--- src/rtl/qduc_retune_ctrl_pkg.sv ---
// Shared constants, register map and types for the up-converter retune sequencer.
package qduc_pkg;

    localparam int ISZ        = 16;   // sample word size
    localparam int FSZ        = 26;   // NCO tuning word size
    localparam int DIV_BITS   = 8;    // one sample tick every 2^DIV_BITS clocks
    localparam int GW         = 9;    // gain width, 0..GAIN_FS
    localparam int GAIN_FS    = 256;  // unity gain
    localparam int GAIN_SHIFT = 8;    // log2(GAIN_FS)

    localparam logic [1:0] ADDR_FREQ   = 2'd0;
    localparam logic [1:0] ADDR_FLAGS  = 2'd1;
    localparam logic [1:0] ADDR_COMMIT = 2'd2;

    typedef enum logic [2:0] {
        RUN,
        RAMP_DOWN,
        SWITCH,
        SETTLE,
        RAMP_UP
    } state_t;

    // Bit order matches the host flags register: {tuner_byp, iq_swap, lo_ns_en}.
    typedef struct packed {
        logic tuner_byp;
        logic iq_swap;
        logic lo_ns_en;
    } flags_t;

endpackage

--- src/rtl/qduc_retune_ctrl_gain_mult.sv ---
// Registered signed-sample x unsigned-gain multiply, scaled back by GAIN_FS.
// Loads on each enabled edge; an invalid sample loads zero.
module qduc_gain_mult
    import qduc_pkg::*;
(
    input  logic                  clk,
    input  logic                  reset,
    input  logic                  en,
    input  logic                  valid,
    input  logic signed [ISZ-1:0] s,
    input  logic        [GW-1:0]  gain,
    output logic signed [ISZ-1:0] y
);

    localparam int PW = ISZ + GW + 1;

    logic signed [PW-1:0] prod;

    // Zero-extend the gain so the multiply stays signed; |s*gain| <= 2^23 fits easily.
    always_comb begin
        prod = PW'(s) * PW'($signed({1'b0, gain}));
    end

    // Capture the scaled sample on the tick; the arithmetic shift floors toward -inf.
    always_ff @(posedge clk) begin
        // NOTE: registered state uses non-blocking assignment so every flop samples pre-edge values.
        if (reset) begin
            y <= '0;
        end else if (en) begin
            y <= valid ? ISZ'(prod >>> GAIN_SHIFT) : '0;
        end
    end

endmodule

--- src/rtl/qduc_retune_ctrl.sv ---
// Retune sequencer in front of the quadrature up-converter: paces the sample
// stream, holds shadow tuning registers and applies them through a
// ramp-down / switch / settle / ramp-up sequence so the LO never jumps under signal.
module qduc_retune_ctrl
    import qduc_pkg::*;
#(
    parameter int RAMP_STEP    = 16,
    parameter int SETTLE_TICKS = 8
)(
    input  logic                  clk,
    input  logic                  reset,
    input  logic                  wr_en,
    input  logic [1:0]            wr_addr,
    input  logic [31:0]           wr_data,
    input  logic                  s_valid,
    output logic                  s_ready,
    input  logic signed [ISZ-1:0] s_i,
    input  logic signed [ISZ-1:0] s_q,
    output logic signed [ISZ-1:0] out_i,
    output logic signed [ISZ-1:0] out_q,
    output logic [FSZ-1:0]        lo_freq,
    output logic                  lo_ns_en,
    output logic                  iq_swap,
    output logic                  tuner_byp,
    output logic                  busy,
    output logic [15:0]           underrun_cnt
);

    localparam int             SW     = $clog2(SETTLE_TICKS + 1);
    localparam logic [GW:0]    STEP_W = (GW + 1)'(RAMP_STEP);
    localparam logic [GW-1:0]  STEP_G = GW'(RAMP_STEP);
    localparam logic [GW-1:0]  FULL_G = GW'(GAIN_FS);

    logic [DIV_BITS-1:0] cnt;
    logic                tick;
    state_t              state;
    logic [GW-1:0]       gain;
    logic [GW:0]         gain_sum;
    logic [GW-1:0]       gain_up;
    logic [GW-1:0]       gain_dn;
    logic [SW-1:0]       settle_cnt;
    logic [FSZ-1:0]      sh_freq;
    flags_t              sh_flags;
    flags_t              flags;
    logic                pending;
    logic                commit;
    logic                unused_wr_bits;

    assign tick           = &cnt;
    assign s_ready        = tick;
    assign commit         = wr_en && (wr_addr == ADDR_COMMIT);
    assign busy           = (state != RUN) || pending;
    assign lo_ns_en       = flags.lo_ns_en;
    assign iq_swap        = flags.iq_swap;
    assign tuner_byp      = flags.tuner_byp;
    assign unused_wr_bits = &{1'b0, wr_data[31:FSZ]};

    // Free-running period divider, kept in lockstep with the up-converter's divider.
    always_ff @(posedge clk) begin
        if (reset) cnt <= '0;
        else       cnt <= cnt + 1'b1;
    end

    // Saturating gain steps for the ramps.
    always_comb begin
        // NOTE: every always_comb output is assigned on every path, so no latch can be inferred.
        gain_sum = {1'b0, gain} + STEP_W;
        gain_up  = (gain_sum >= {1'b0, FULL_G}) ? FULL_G : gain_sum[GW-1:0];
        gain_dn  = (gain > STEP_G) ? (gain - STEP_G) : '0;
    end

    // Host shadow registers and the commit request; a same-cycle commit beats the SWITCH clear.
    always_ff @(posedge clk) begin
        if (reset) begin
            sh_freq  <= '0;
            sh_flags <= '0;
            pending  <= 1'b0;
        end else begin
            if (wr_en && (wr_addr == ADDR_FREQ))  sh_freq  <= wr_data[FSZ-1:0];
            if (wr_en && (wr_addr == ADDR_FLAGS)) sh_flags <= flags_t'(wr_data[2:0]);
            if (commit)                pending <= 1'b1;
            else if (state == SWITCH)  pending <= 1'b0;
        end
    end

    // Retune sequencer: tick-paced ramps around a single-clock switch of the active config.
    always_ff @(posedge clk) begin
        if (reset) begin
            state      <= RAMP_UP;
            gain       <= '0;
            settle_cnt <= '0;
            lo_freq    <= '0;
            flags      <= '0;
        end else begin
            case (state)
                RAMP_UP: if (tick) begin
                    if (gain == FULL_G) state <= RUN;
                    else                gain  <= gain_up;
                end
                RUN: if (tick && pending) begin
                    state <= RAMP_DOWN;
                end
                RAMP_DOWN: if (tick) begin
                    if (gain == '0) state <= SWITCH;
                    else            gain  <= gain_dn;
                end
                SWITCH: begin
                    lo_freq    <= sh_freq;
                    flags      <= sh_flags;
                    settle_cnt <= SW'(SETTLE_TICKS);
                    state      <= SETTLE;
                end
                SETTLE: if (tick) begin
                    settle_cnt <= settle_cnt - SW'(1);
                    if (settle_cnt <= SW'(1)) state <= RAMP_UP;
                end
                default: state <= RAMP_UP;
            endcase
        end
    end

    // Count ticks where the stream had nothing to give, holding at full scale.
    always_ff @(posedge clk) begin
        if (reset) begin
            underrun_cnt <= '0;
        end else if (tick && !s_valid && (underrun_cnt != 16'hFFFF)) begin
            underrun_cnt <= underrun_cnt + 16'd1;
        end
    end

    qduc_gain_mult u_mult_i (
        .clk   (clk),
        .reset (reset),
        .en    (tick),
        .valid (s_valid),
        .s     (s_i),
        .gain  (gain),
        .y     (out_i)
    );

    qduc_gain_mult u_mult_q (
        .clk   (clk),
        .reset (reset),
        .en    (tick),
        .valid (s_valid),
        .s     (s_q),
        .gain  (gain),
        .y     (out_q)
    );

endmodule

--- config.mk ---
export PLATFORM = ihp-sg13g2
export DESIGN_NAME = qduc_retune_ctrl
export DESIGN_NICKNAME = d
export VERILOG_FILES = /design/src/rtl/qduc_retune_ctrl_pkg.sv /design/src/rtl/qduc_retune_ctrl_gain_mult.sv /design/src/rtl/qduc_retune_ctrl.sv
export SDC_FILE = /design/constraint.sdc
export NUM_CORES = 1
export LEC_CHECK = 0
export ABC_CLOCK_PERIOD_IN_PS = 3460
export BUFFER_PORTS_ARGS = -buffer_cell sg13g2_buf_2
export CAP_MARGIN = 25
export CORE_ASPECT_RATIO = 1.25
export CORE_MARGIN = 35
export CORE_UTILIZATION = 25
export CTS_CLUSTER_DIAMETER = 50
export DETAILED_ROUTE_END_ITERATION = 8
export GPL_TIMING_DRIVEN = 0
export PLACE_DENSITY_LB_ADDON = 0.3
export SYNTH_ARGS = -nofsm -noshare
export SYNTH_HDL_FRONTEND = slang
export SYNTH_HIERARCHICAL = 1
export SYNTH_SLANG_ARGS = --single-unit
--- constraint.sdc ---
create_clock -name clk -period 3.46 [get_ports clk]
set_input_delay 0.346 -clock clk [delete_from_list [all_inputs] [get_ports clk]]
set_output_delay 0.346 -clock clk [all_outputs]
set_load 0.005 [all_outputs]
==> Word level (Yosys, flattened, before mapping) <==
Index checks and enable logic that the tools add are counted.
{ "op_classes": {"add_sub_neg": 5, "mux": 21, "reduce_logical": 19, "n_eq_ne": 17, "magnitude_cmp": 3, "mul": 2} }
{ "op_table": {"columns": ["cell", "n"], "rows": [
  ["two-way mux 9 bit", 6],
  ["multiplier 16 x 10 -> 24 bit", 2],
  ["two-way mux 16 bit", 2],
  ["two-way mux 3 bit", 7],
  ["inequality test 2 bit, second input constant", 9],
  ["case mux 9 bit (2 select lines)", 1],
  ["adder 16 x 1 -> 16 bit, second input constant", 1],
  ["inequality test 16 bit, second input constant", 1],
  ["case mux 3 bit (5 select lines)", 1],
  ["adder 9 x 5 -> 10 bit, second input constant", 1],
  [">= comparator 10 x 9 -> 1 bit, second input constant", 1],
  ["== test 9 bit, second input constant", 1],
  ["greater-than comparator 9 x 5 -> 1 bit, second input constant", 1],
  ["logical NOT 9 bit", 1],
  ["subtractor 9 x 5 -> 9 bit, second input constant", 1],
  ["adder 8 x 1 -> 8 bit, second input constant", 1],
  ["case mux 4 bit (2 select lines)", 1],
  ["AND reduction 8 bit", 1],
  ["AND reduction 7 bit", 1],
  ["== test 3 x 2 -> 1 bit, second input constant", 2],
  ["logical AND 1 bit", 6],
  ["nonzero test 2 bit", 3],
  ["AND reduction 5 bit", 1],
  ["<= comparator 4 x 1 -> 1 bit, second input constant", 1],
  ["13 further kinds", 14]
]} }
{ "word_totals": {"out_inout_bits": 79, "wordCells": 83, "ff_bits": 131} }

==> Logic depth before layout (Yosys ltp) <==
Gate-level depths: netlist (run 1).
{ "depth": {"word_depth": 6, "depth_mapped": 24, "mapped_depth_nobuf": 19} }

==> Cells and area by module <==
The synthesis (run 1) kept the hierarchy.
{ "modules_own_cells": {"columns": ["module", "seq_area_each_um2", "area_per_inst_um2", "instances", "cells_each"], "rows": [
  ["qduc_gain_mult", 783.8, 13927.1, 2, 1283],
  ["qduc_retune_ctrl", 4653.9, 8404.0, 1, 513]
]} }

==> Least setup slack after synthesis (run 1) <==
OpenSTA, ideal clock, no wires.
{ "synth_path": {"path_kind": "input to register", "start": "input port s_i[7]", "end": "register u_mult_i.y[9]", "setup_time_ps": 127, "arrival_time_ps": 2841, "path_buffers": 3, "path_stages": 22, "t_required_ps": 3333, "path_slack_ps": 491, "path_cell_list": "buf_8 > buf_4 > nand2_1 > xnor2_1 > xnor2_1 > xor2_1 > xnor2_1 > xnor2_1 > xor2_1 > mux2_1 > o21ai_1 > nand2_1 > and2_1 > or3_1 > o21ai_1 > a21o_2 > buf_8 > nand3_1 > a21oi_1 > o21ai_1 > xnor2_1 > o21ai_1"} }
{ "synth_via": {"elab_chain_len": 2} }
{ "synth_lines": {"columns": ["item", "line_no", "text"], "rows": [
  ["start: declaration", "qduc_retune_ctrl.sv:17", "input logic signed [ISZ-1:0] s_i,"],
  ["multiplier 16 x 10 -> 24 bit", "qduc_retune_ctrl_gain_mult.sv:21", "prod = PW'(s) * PW'($signed({1'b0, gain}));"],
  ["two-way mux 16 bit", "qduc_retune_ctrl_gain_mult.sv:30", "y <= valid ? ISZ'(prod >>> GAIN_SHIFT) : '0;"],
  ["end signal: assignment", "qduc_retune_ctrl_gain_mult.sv:30", null],
  ["end: declaration", "qduc_retune_ctrl_gain_mult.sv:12", "output logic signed [ISZ-1:0] y"]
]} }
No other way between the ends.
A chain may end at the register's enable or synchronous reset.

==> Worst setup path in the final report (run 1) <==
{ "layout_path": {"start": "input port s_q[7]", "end": "register u_mult_q.y[15]"} }
{ "layout_via": {"elab_chain_len": 2} }
{ "layout_lines": {"columns": ["item", "line_no", "text"], "rows": [
  ["start: declaration", "qduc_retune_ctrl.sv:18", "input logic signed [ISZ-1:0] s_q,"],
  ["multiplier 16 x 10 -> 24 bit", "qduc_retune_ctrl_gain_mult.sv:21", null],
  ["two-way mux 16 bit", "qduc_retune_ctrl_gain_mult.sv:30", null],
  ["end signal: assignment", "qduc_retune_ctrl_gain_mult.sv:30", null],
  ["end: declaration", "qduc_retune_ctrl_gain_mult.sv:12", null]
]} }
No other way between the ends.

==> results of run 1 <==
==> Yosys cell counts (84+ instances only) <==
library cell	instances	area, um2
sg13g2_a21oi_1	240	2180
sg13g2_a22oi_1	114	1240
sg13g2_and2_1	108	980
sg13g2_buf_1	106	769
sg13g2_dfrbpq_1	127	6220
sg13g2_inv_1	93	506
sg13g2_nand2_1	542	3930
sg13g2_nand2b_1	86	780
sg13g2_nand4_1	84	914
sg13g2_nor2_1	205	1490
sg13g2_o21ai_1	310	2810
sg13g2_xnor2_1	345	5010
sg13g2_xor2_1	104	1510
==> area by class of cell <==
class | count | area, um2
inverters | 93 | 510
multi-input cells | 2612 | 26600
clock inverters | 1 | 5.44
tie cells | 135 | 980
clock buffers | 49 | 2220
plain buffers | 243 | 3260
repair buffers | 408 | 3650
flip-flops and latches | 127 | 6230
fillers | 9928 | 99400
==> per-layer routing <==
layer | GRT usage (%) | up-vias
Metal1 | - | 11600
Metal2 | 15.6 | 10100
Metal3 | 9.36 | 661
Metal5 | 0 | -
Metal4 | 0.167 | 9
==> worst max-delay path: stages <==
cell	delay (ps)
sg13g2_buf_8	60
sg13g2_buf_4	90
sg13g2_buf_1	200
sg13g2_buf_4	170
sg13g2_buf_1	170
sg13g2_nand2_1	100
sg13g2_xnor2_1	210
sg13g2_xor2_1	270
sg13g2_xnor2_1	150
sg13g2_xnor2_1	130
sg13g2_xnor2_1	110
sg13g2_xnor2_1	160
sg13g2_nand3_1	140
sg13g2_nand4_1	70
sg13g2_buf_2	100
sg13g2_nand3_1	120
sg13g2_buf_1	100
sg13g2_a221oi_1	150
sg13g2_buf_2	140
sg13g2_o21ai_1	100
sg13g2_a21oi_2	100
sg13g2_o21ai_1	70
sg13g2_nor2b_2	90
sg13g2_xnor2_1	90
sg13g2_o21ai_1	70
==> cell families after synthesis <==
logic type / Yosys count
AND/OR/NAND/NOR: 1350
XOR/XNOR: 449
flip-flops: 127
buffers and inverters: 336
multiplexers: 21
other: 4
AO/OA/AOI/OAI: 792
==> timing repair <==
item / CTS / global route
endpoints found under the setup margin: 22 / 18
gates resized for setup: 43 / 111
setup buffers: 59 / 101
pin swaps: 44 / 140
==> registers in the layout, indices dropped and copies added, names as in the netlist <==
signal        cells
cnt               8
gain              5
iq_swap           1
lo_freq          26
lo_ns_en          1
pending           1
settle_cnt        4
sh_flags          3
sh_freq          26
state             3
tuner_byp         1
u_mult_i/y       16
u_mult_q/y       16
underrun_cnt     16
==> through the flow <==
stage,setup WS [ps],cell area (um2)
3_3_place_gp,-36.8,38300
5_1_grt,-124,43400
2_1_floorplan,491,37200
4_1_cts,0.915,42000
3_5_place_dp,-450,39200
6_report,116,43400
==> power by group through the flow <==
| stage | clock, mW | sequential, mW | combinational (mW) |
|---|---|---|---|
| 2_1_floorplan | 0 | 2.03 | 1.50 |
| 3_3_place_gp | 0 | 2.03 | 1.76 |
| 3_5_place_dp | 0 | 2.03 | 1.81 |
| 4_1_cts | 2.82 | 2.01 | 1.88 |
| 5_1_grt | 2.90 | 2.02 | 2.30 |
| 6_report | 2.78 | 2.02 | 2.08 |
==> path summary, 6_finish.rpt <==
path,cells past startpoint,end
worst max-delay path,25,u_mult_q/y[15]
worst max register to register,27,u_mult_q/y[15]
worst min-delay path,3,sh_freq[14]
worst min register to register,2,u_mult_i/y[15]
==> PnR_summary.wiki, run 1 <==
{| class="wikitable"
! Metric !! Value
|-
| Metal4 Wirelength || 4.71 mm
|-
| Power per cell area || between 150 and 200 nW/um2
|-
| Switching power share of the total || 27.6%
|-
| Outcome || complete, but fails checks
|-
| Count of nets after finishing || 3739
|-
| Clock input transition at the sequential cells of the worst setup and hold paths || roughly 20 ps
|-
| Hold-fix buffer count after cts || 0
|-
| Internal Power || between 4 and 5 mW
|-
| Relative max-transition margin || 82.1%
|-
| Crit start category || input pin
|-
| Netlist Area Pre-Place || approximately 36000 um2
|-
| Combinational family with the most area after synthesis || simple AND/OR/NAND/NOR gates
|-
| Startpoint of the worst-slack reg-to-reg timing path || gain[4]
|-
| Number of H-tree branching levels || 5
|-
| Simple logic cell fraction of the synthesized area || 31.7%
|-
| DR DRC count || 0
|-
| Period Utilization, post-route || 96.6%
|-
| Sw power || 1.90 mW
|-
| Warnings from Yosys || 5
|-
| Startpoint of the worst setup timing path || s_q[7]
|-
| Post-synthesis xor/xnor area fraction || 18.0%
|-
| Min cycle time layout || 3340 ps
|-
| P_leak || 6400 nW
|-
| Final non-filler cell total || 3668
|-
| Sequential-to-total area share from yosys stat || 17.2%
|-
| Synth cell types || 41
|-
| Violations in the final reports || fanout limit
|-
| PnR Total Power || 6.88 mW
|-
| Wire length on Metal3 || 41.7 mm
|-
| Number of nets still failing antenna checks after routing || 0
|-
| Total count of max-transition violations in the final report || 0
|-
| Arrival time at the worst endpoint || between 3000 and 4000 ps
|-
| Worst hold-check path type || input pin to flip-flop
|-
| HP Start || wr_data[14]
|-
| Achievable Freq || 0.299 GHz
|-
| Setup clock skew after layout || 11.2 ps
|-
| Clock sink total || roughly 130
|-
| Part of the total power dissipated in sequential elements || between 20 and 30%
|-
| Clock share of power || 40.5%
|-
| Number of standard-cell rows in the floorplan || 111
|-
| Most instantiated flip-flop cell in the synthesis netlist || sg13g2_dfrbpq_1
|-
| Setup crit end kind || flip-flop
|-
| Setup tns final || 0 ps
|-
| Remaining global-route overflow || 0
|-
| Die boundary width || 411 um
|-
| Type of the worst setup path || input pin to flip-flop
|-
| FF+latch count, synth || 127
|-
| Final-report hold violation count || 0
|-
| Largest fanout of any net on the critical path || 8
|-
| Part of the power in combinational logic || 30.2%
|-
| GRT Util Overall || 6.12%
|-
| Initial core utilization || roughly a quarter
|-
| Most common cell after layout, fill and taps aside || sg13g2_nand2_1
|-
| Hold slack || about 210 ps
|-
| Number of tapcells || 0
|-
| Floorplan core area || 143000 um2
|-
| Number of antenna violations at the first check in global routing || 1
|-
| Count of antenna diodes in the layout || 0
|-
| Average size of a mapped cell || 11.8 um2
|-
| DP Cell Count || 3460
|-
| Core Util, Final || between 30% and 40%
|-
| Port buffer count || 118
|-
| Max-fanout violation count || 1
|-
| Wire length reported by the detailed router || 99.2 mm
|-
| Global-route wire length before repair || 147 mm
|-
| Placed wire-length estimate || ~81 mm
|-
| Cells after Synth || 3079
|-
| VDD IR-drop max || 0.00497 V
|-
| Routability cong. || 0.515
|-
| Top routing layer used || Metal5
|-
| Via count of the first global-routing pass || 20.9k
|-
| Top library cells by usage in the layout, fill and taps aside || 529 x sg13g2_nand2_1, 345 x sg13g2_xnor2_1, 328 x sg13g2_buf_1
|-
| Clock tree buffer depth || 3
|-
| Max Cap Violations || 0
|-
| Number of CTS-inserted buffers || 49
|-
| 1st-iter DRT viols || 1223
|-
| Length of routed wiring on Metal2 || around 53 mm
|-
| Share of the synthesized area in compound gates (AO/OA/AOI/OAI) || 21.9%
|-
| Area delta synth->final || 19.7%
|-
| Routed via count || between 20k and 25k
|-
| Maximum number of pins on one net before global-route repair || 17
|-
| Height of the die || 496 um
|-
| Worst-case register-to-register setup slack || 170 ps
|-
| Final Setup Violations || 0
|-
| Worst endpoint required time || 3630 ps
|-
| Clock tree root driver cell || sg13g2_buf_16
|-
| Routed via count divided by cell count || 6.10
|-
| I/O pin count || 149
|-
| Clock Latency Late Sink || 310 ps
|-
| Detailed-router iteration count before antenna repair || 5
|-
| Mux share of post-synthesis cell area || 1.05%
|-
| Die area || between 200000 and 250000 um2
|-
| TritonCTS clock tree || done
|-
| Least-Margin Pin Slew || 450 ps
|-
| Average detailed-routed wire length per instance || 27.0 um
|-
| Share of final-layout standard cells stronger than drive strength 1 || 12.5%
|}
Power figures use the tool's default switching activity.
==> run 2: changes to the inputs <==
Settings changed: BUFFER_PORTS_ARGS -buffer_cell sg13g2_buf_2 to not set, DONT_BUFFER_PORTS set to 1.
==> run 2 against run 1 <==
Net effect: the run still ends with fanout limit unresolved; sequential share of layout area up 0.30 points; cell area down 2.0%; largest cell class unchanged; global-route usage down 0.057 points; first-iteration DRC count down 8.5%.
==> PnR_summary.wiki, run 2 (synthesized netlist as in run 1, its figures left out) <==
{| class="wikitable"
! Metric !! Value
|-
| Routed via count || 22.0k
|-
| Die boundary width || ~400 um
|-
| Final non-filler cell total || 3570
|-
| Number of nets still failing antenna checks after routing || 0
|-
| Worst-case register-to-register setup slack || 210 ps
|-
| Height of the die || 496 um
|-
| WHS Path Cells || 2
|-
| Final-report hold violation count || 0
|-
| Least-Margin Pin Slew || 416 ps
|-
| Clock input transition at the sequential cells of the worst setup and hold paths || approximately 20 ps
|-
| TritonCTS clock tree || done
|-
| Count of nets after finishing || about 3.6k
|-
| Worst hold-check path type || input pin to flip-flop
|-
| Hold-fix buffer count after cts || 0
|-
| Setup crit end kind || flip-flop
|-
| Routed via count divided by cell count || between 6 and 7
|-
| Clock tree buffer depth || 3
|-
| Placed wire-length estimate || 80.7 mm
|-
| Relative max-transition margin || 83.4%
|-
| Clock sink total || about 130
|-
| HP Start || wr_data[14]
|-
| Max Cap Violations || 0
|-
| Clock Latency Late Sink || 310 ps
|-
| Remaining global-route overflow || 0
|-
| Number of antenna violations at the first check in global routing || 1
|-
| Final Setup Violations || 0
|-
| Outcome || complete, but fails checks
|-
| DR DRC count || 0
|-
| Largest fanout of any net on the critical path || 8
|-
| Min cycle time layout || 3280 ps
|-
| Port buffer count || 0
|-
| Setup clock skew after layout || ~12 ps
|-
| Via count of the first global-routing pass || between 20k and 25k
|-
| Global-route wire length before repair || 145 mm
|-
| 1st-iter DRT viols || 1119
|-
| Share of final-layout standard cells stronger than drive strength 1 || a little under a tenth
|-
| Hold Path End || sh_freq[14]
|-
| GRT Util Overall || 6.06%
|-
| Violations in the final reports || fanout limit
|-
| Count of antenna diodes in the layout || 0
|-
| Type of the worst setup path || input pin to flip-flop
|-
| Max-fanout violation count || 1
|-
| Destination of the worst register-to-register timing path || u_mult_q/y[15]
|-
| Largest registers || lo_freq x26, sh_freq x26
|-
| Initial core utilization || 25.4%
|-
| Total count of max-transition violations in the final report || 0
|-
| Startpoint of the worst-slack reg-to-reg timing path || gain[8]
|-
| PnR Total Power || 6.87 mW
|-
| Die area || 204000 um2
|-
| Wire length reported by the detailed router || 98.2 mm
|-
| Period Utilization, post-route || 94.7%
|-
| Cells on worst reg2reg path || 24
|-
| Most common cell after layout, fill and taps aside || sg13g2_nand2_1
|-
| Number of CTS-inserted buffers || 49
|-
| Top library cells by usage in the layout, fill and taps aside || 532 x sg13g2_nand2_1, 348 x sg13g2_buf_1, 345 x sg13g2_xnor2_1
|-
| VDD IR-drop max || 0.00813 V
|-
| Power per cell area || 161 nW/um2
|-
| DP Cell Count || 3342
|-
| Floorplan core area || around 140000 um2
|-
| Achievable Freq || 0.305 GHz
|-
| Area delta synth->final || 17.3%
|-
| Crit start category || input pin
|-
| Number of H-tree branching levels || 5
|-
| Arrival time at the worst endpoint || 3450 ps
|-
| Clock tree root driver cell || sg13g2_buf_16
|-
| Maximum number of pins on one net before global-route repair || 17
|-
| Detailed-router iteration count before antenna repair || 4
|-
| P_leak || about 6400 nW
|-
| Number of tapcells || 0
|-
| Setup tns final || 0 ps
|-
| Average detailed-routed wire length per instance || 27.5 um
|-
| Number of standard-cell rows in the floorplan || 111
|-
| I/O pin count || 149
|-
| Routability cong. || 0.515
|-
| Worst endpoint required time || 3630 ps
|}
## run 2: power by group
group          total [mW]  internal [mW]  switching [mW]
logic                2.08          0.912            1.17
clock network        2.77           2.05           0.718
registers            2.02           2.01         0.00624
## run 2: how the worst max path moves through the flow
stage	slack [ps]	start	end
finish	180	s_q[6]	u_mult_q/y[15]
global route	-90	gain[8]	u_mult_q/y[15]
CTS	-110	gain[4]	u_mult_i/y[15]
detailed placement	-470	gain[4]	u_mult_i/y[9]
global placement	-90	gain[8]	u_mult_i/y[15]
floorplan	490	s_i[7]	u_mult_i/y[9]
## run 2: critical path, stage by stage
cell	delay, ps
sg13g2_buf_8	60
sg13g2_buf_16	60
sg13g2_buf_2	140
sg13g2_buf_2	120
sg13g2_buf_1	170
sg13g2_nand2_1	100
sg13g2_xnor2_1	170
sg13g2_xor2_1	200
sg13g2_xnor2_1	130
sg13g2_xnor2_1	150
sg13g2_xor2_1	180
sg13g2_mux2_1	200
sg13g2_o21ai_1	180
sg13g2_buf_1	110
sg13g2_buf_1	70
sg13g2_nand4_1	100
sg13g2_nand3_1	90
sg13g2_a221oi_1	100
sg13g2_buf_2	120
sg13g2_o21ai_1	150
sg13g2_a21oi_2	100
sg13g2_o21ai_1	90
sg13g2_nor2b_2	120
sg13g2_xnor2_1	100
sg13g2_o21ai_1	60
## run 2: through the flow
step | utilization, % | hold WS (ps) | setup slack (ps) | cell area [um2]
final | 29.8 | 149 | 182 | 42500
after global routing | 29.8 | 68.0 | -88.4 | 42500
after global placement | 26.1 | 279 | -90.6 | 37200
after CTS | 28.7 | 57.7 | -111 | 41000
after detailed placement | 26.7 | 282 | -472 | 38200
after floorplan | - | 270 | 491 | 37200
## run 2: metal layers
| layer | global-route usage [%] | wire, um | vias up | part of all wire [%] |
|---|---|---|---|---|
| Metal5 | 0 | 21 | - | 0.021 |
| Metal4 | 0.157 | 4500 | 4 | 4.6 |
| Metal3 | 9.24 | 41600 | 615 | 42 |
| Metal2 | 15.5 | 52100 | 10000 | 53 |
| Metal1 | - | - | 11400 | - |
## run 2: area by class of cell
type	instances	area (um2)
plain buffers	243	3280
inverters	93	510
flip-flops and latches	127	6230
clock buffers	49	2220
repair buffers	310	2770
fillers	9990	100000
multi-input cells	2612	26500
clock inverters	1	5.44
tie cells	135	980
## run 2: repair_timing
item | in CTS | in global routing
hold endpoints to repair | 0 | 0
pin swaps | 35 | 132
setup buffers | 72 | 106
setup endpoints to repair | 21 | 24
gates resized for setup | 32 | 120
==> run 3: changes to the inputs <==
Settings changed: REMOVE_ABC_BUFFERS set to 1.
==> run 3 against run 2 <==
Net effect: the flow still finishes with violations (fanout limit); clock skew up 37 ps; sequential share of layout area up 1.3 points; critical path depth shrank 1; largest cell class unchanged.
==> PnR_summary.wiki, run 3 (synthesized netlist as in run 1, its figures left out) <==
{| class="wikitable"
! Metric !! Value
|-
| Worst-case register-to-register setup slack || 170 ps
|-
| Via count of the first global-routing pass || 19.1k
|-
| Power per cell area || 169 nW/um2
|-
| Relative max-transition margin || 81.1%
|-
| Worst hold-check path type || input pin to flip-flop
|-
| Startpoint of the worst setup timing path || gain[7]
|-
| Routability cong. || between 0.5 and 0.6
|-
| Period Utilization, post-route || between 90 and 100%
|-
| Number of nets still failing antenna checks after routing || 0
|-
| Placed wire-length estimate || 66.0 mm
|-
| Detailed-router iteration count before antenna repair || 5
|-
| PnR Total Power || 6.58 mW
|-
| Height of the die || roughly 500 um
|-
| Clock input transition at the sequential cells of the worst setup and hold paths || 20 ps
|-
| Setup crit end kind || flip-flop
|-
| 1st-iter DRT viols || 1044
|-
| Arrival time at the worst endpoint || between 3000 and 4000 ps
|-
| Remaining global-route overflow || 0
|-
| Max Cap Violations || 0
|-
| Cells on worst reg2reg path || 24
|-
| I/O pin count || 149
|-
| Routed via count divided by cell count || 6.22
|-
| Average detailed-routed wire length per instance || 26.3 um
|-
| Final Setup Violations || 0
|-
| Clock sink total || 127
|-
| GRT Util Overall || around 5.3%
|-
| Final-report hold violation count || 0
|-
| Least-Margin Pin Slew || about 470 ps
|-
| Cell-by-cell trace of the critical path || buf_1 -> buf_1 -> buf_1 -> nand2_1 -> a21oi_1 -> a21o_1 -> xnor2_1 -> buf_2 -> xor2_1 -> xnor2_1 -> a21oi_2 -> xnor2_1 -> xor2_1 -> a21o_1 -> and4_1 -> a21o_1 -> a221oi_1 -> buf_2 -> o21ai_1 -> a21oi_2 -> o21ai_1 -> nor2b_2 -> xnor2_1 -> o21ai_1
|-
| Critical path's most frequent cell || sg13g2_xnor2_1
|-
| Min cycle time layout || 3290 ps
|-
| Number of filler cells placed in the layout || around 10k
|-
| Clock Latency Late Sink || approximately 340 ps
|-
| Crit start category || flip-flop
|-
| Maximum number of pins on one net before global-route repair || between 100 and 150
|-
| VDD IR-drop max || 0.00736 V
|-
| Largest fanout of any net on the critical path || 8
|-
| Achievable Freq || 0.304 GHz
|-
| Clock tree buffer depth || 3
|-
| Number of tapcells || 0
|-
| Clock tree root driver cell || sg13g2_buf_16
|-
| Initial core utilization || 25.4%
|-
| DR DRC count || 0
|-
| Type of the worst setup path || flip-flop to flip-flop
|-
| Die boundary width || 411 um
|-
| Setup clock skew after layout || slightly below 50 ps
|-
| Fin area || 38900 um2
|-
| Count of antenna diodes in the layout || 0
|-
| Number of standard-cell rows in the floorplan || 111
|-
| Top library cells by usage in the layout, fill and taps aside || 537 x sg13g2_nand2_1, 345 x sg13g2_xnor2_1, 310 x sg13g2_o21ai_1
|-
| Number of antenna violations at the first check in global routing || 1
|-
| Most common cell after layout, fill and taps aside || sg13g2_nand2_1
|-
| Largest registers || lo_freq x26, sh_freq x26
|-
| Startpoint of the worst-slack reg-to-reg timing path || gain[7]
|-
| Area delta synth->final || 7.38%
|-
| Floorplan core area || 143000 um2
|-
| Worst endpoint required time || roughly 3700 ps
|-
| TritonCTS clock tree || done
|-
| P_leak || 6630 nW
|-
| Violations in the final reports || fanout limit
|-
| Critical path depth in cells || 24
|-
| Capturing element of the worst setup path || u_mult_i/y[15]
|-
| Die area || 204000 um2
|-
| Share of final-layout standard cells stronger than drive strength 1 || 5.28%
|-
| Core Util, Final || a little over a quarter
|-
| Max-fanout violation count || 2
|-
| Hold slack || ~120 ps
|-
| Number of buffers and inverters on the critical path || 5
|-
| Number of H-tree branching levels || 5
|-
| Setup tns final || 0 ps
|-
| Count of nets after finishing || 3346
|-
| Port buffer count || 0
|-
| Longest individual stage delay on the worst path || 210 ps
|-
| Total count of max-transition violations in the final report || 0
|-
| Wire length reported by the detailed router || ~86 mm
|-
| Global-route wire length before repair || 129 mm
|-
| Number of CTS-inserted buffers || between 40 and 50
|-
| Post-detailed-placement cell area || 34800 um2
|-
| Outcome || complete, but fails checks
|-
| Routed via count || between 20k and 25k
|-
| Cell type of the slowest stage on the worst timing path || sg13g2_dfrbpq_2
|-
| Destination of the worst register-to-register timing path || u_mult_i/y[15]
|-
| Dominant delay contributor by cell family on the critical path || compound AO/OA/AOI/OAI gates
|}
run 3: per-stage QoR:
stage          worst slack, ps  std cells
6_report                   166       3275
5_1_grt                  -41.9       3275
4_1_cts                   3.72       3179
3_5_place_dp              -867       3070
3_3_place_gp             -1560       2967
2_1_floorplan             -154       2967
run 3: final cells by class:
type                            instances  area [um2]  area share (%)
Tie cell                              135         980            2.52
Timing Repair Buffer                  258        2520            6.48
Clock buffer                           49        2220            5.71
Inverter                               93         508            1.30
Multi-Input combinational cell       2612       26500            68.0
Sequential cell                       127        6230            16.0
Clock inverter                          1        5.44          0.0140
run 3: how the worst min path moves through the flow:
stage,slack [ps],cells past startpoint,endpoint,from
final,120,1,sh_freq[17],reset
after global routing,20,2,pending,wr_addr[1]
after CTS,20,2,sh_freq[19],wr_data[19]
after detailed placement,280,2,lo_freq[9],sh_freq[9]
after global placement,280,2,lo_freq[1],sh_freq[1]
after floorplan,270,2,iq_swap,sh_flags[1]
run 3: what timing repair did:
item                                    in CTS  in global routing
endpoints found under the hold margin        0                 35
gates resized for setup                     53                 53
gates cloned                                 0                  0
pin swaps                                   40                 85
setup buffers                               62                 69
endpoints found under the setup margin      24                 20
hold buffers                                 0                 28
run 3: where the power goes:
part | switching [mW] | internal, mW
Clock | 0.715 | 2.05
Combinational | 0.998 | 0.791
Sequential | 0.00602 | 2.01
run 3: layer usage:
metal / wire length [um] / part of all wire [%] / track usage [%]
Metal2: 47600 / 55 / 13.2
Metal3: 36300 / 42 / 8.27
Metal4: 2180 / 2.5 / 0.102
Metal5: 48 / 0.056 / 0
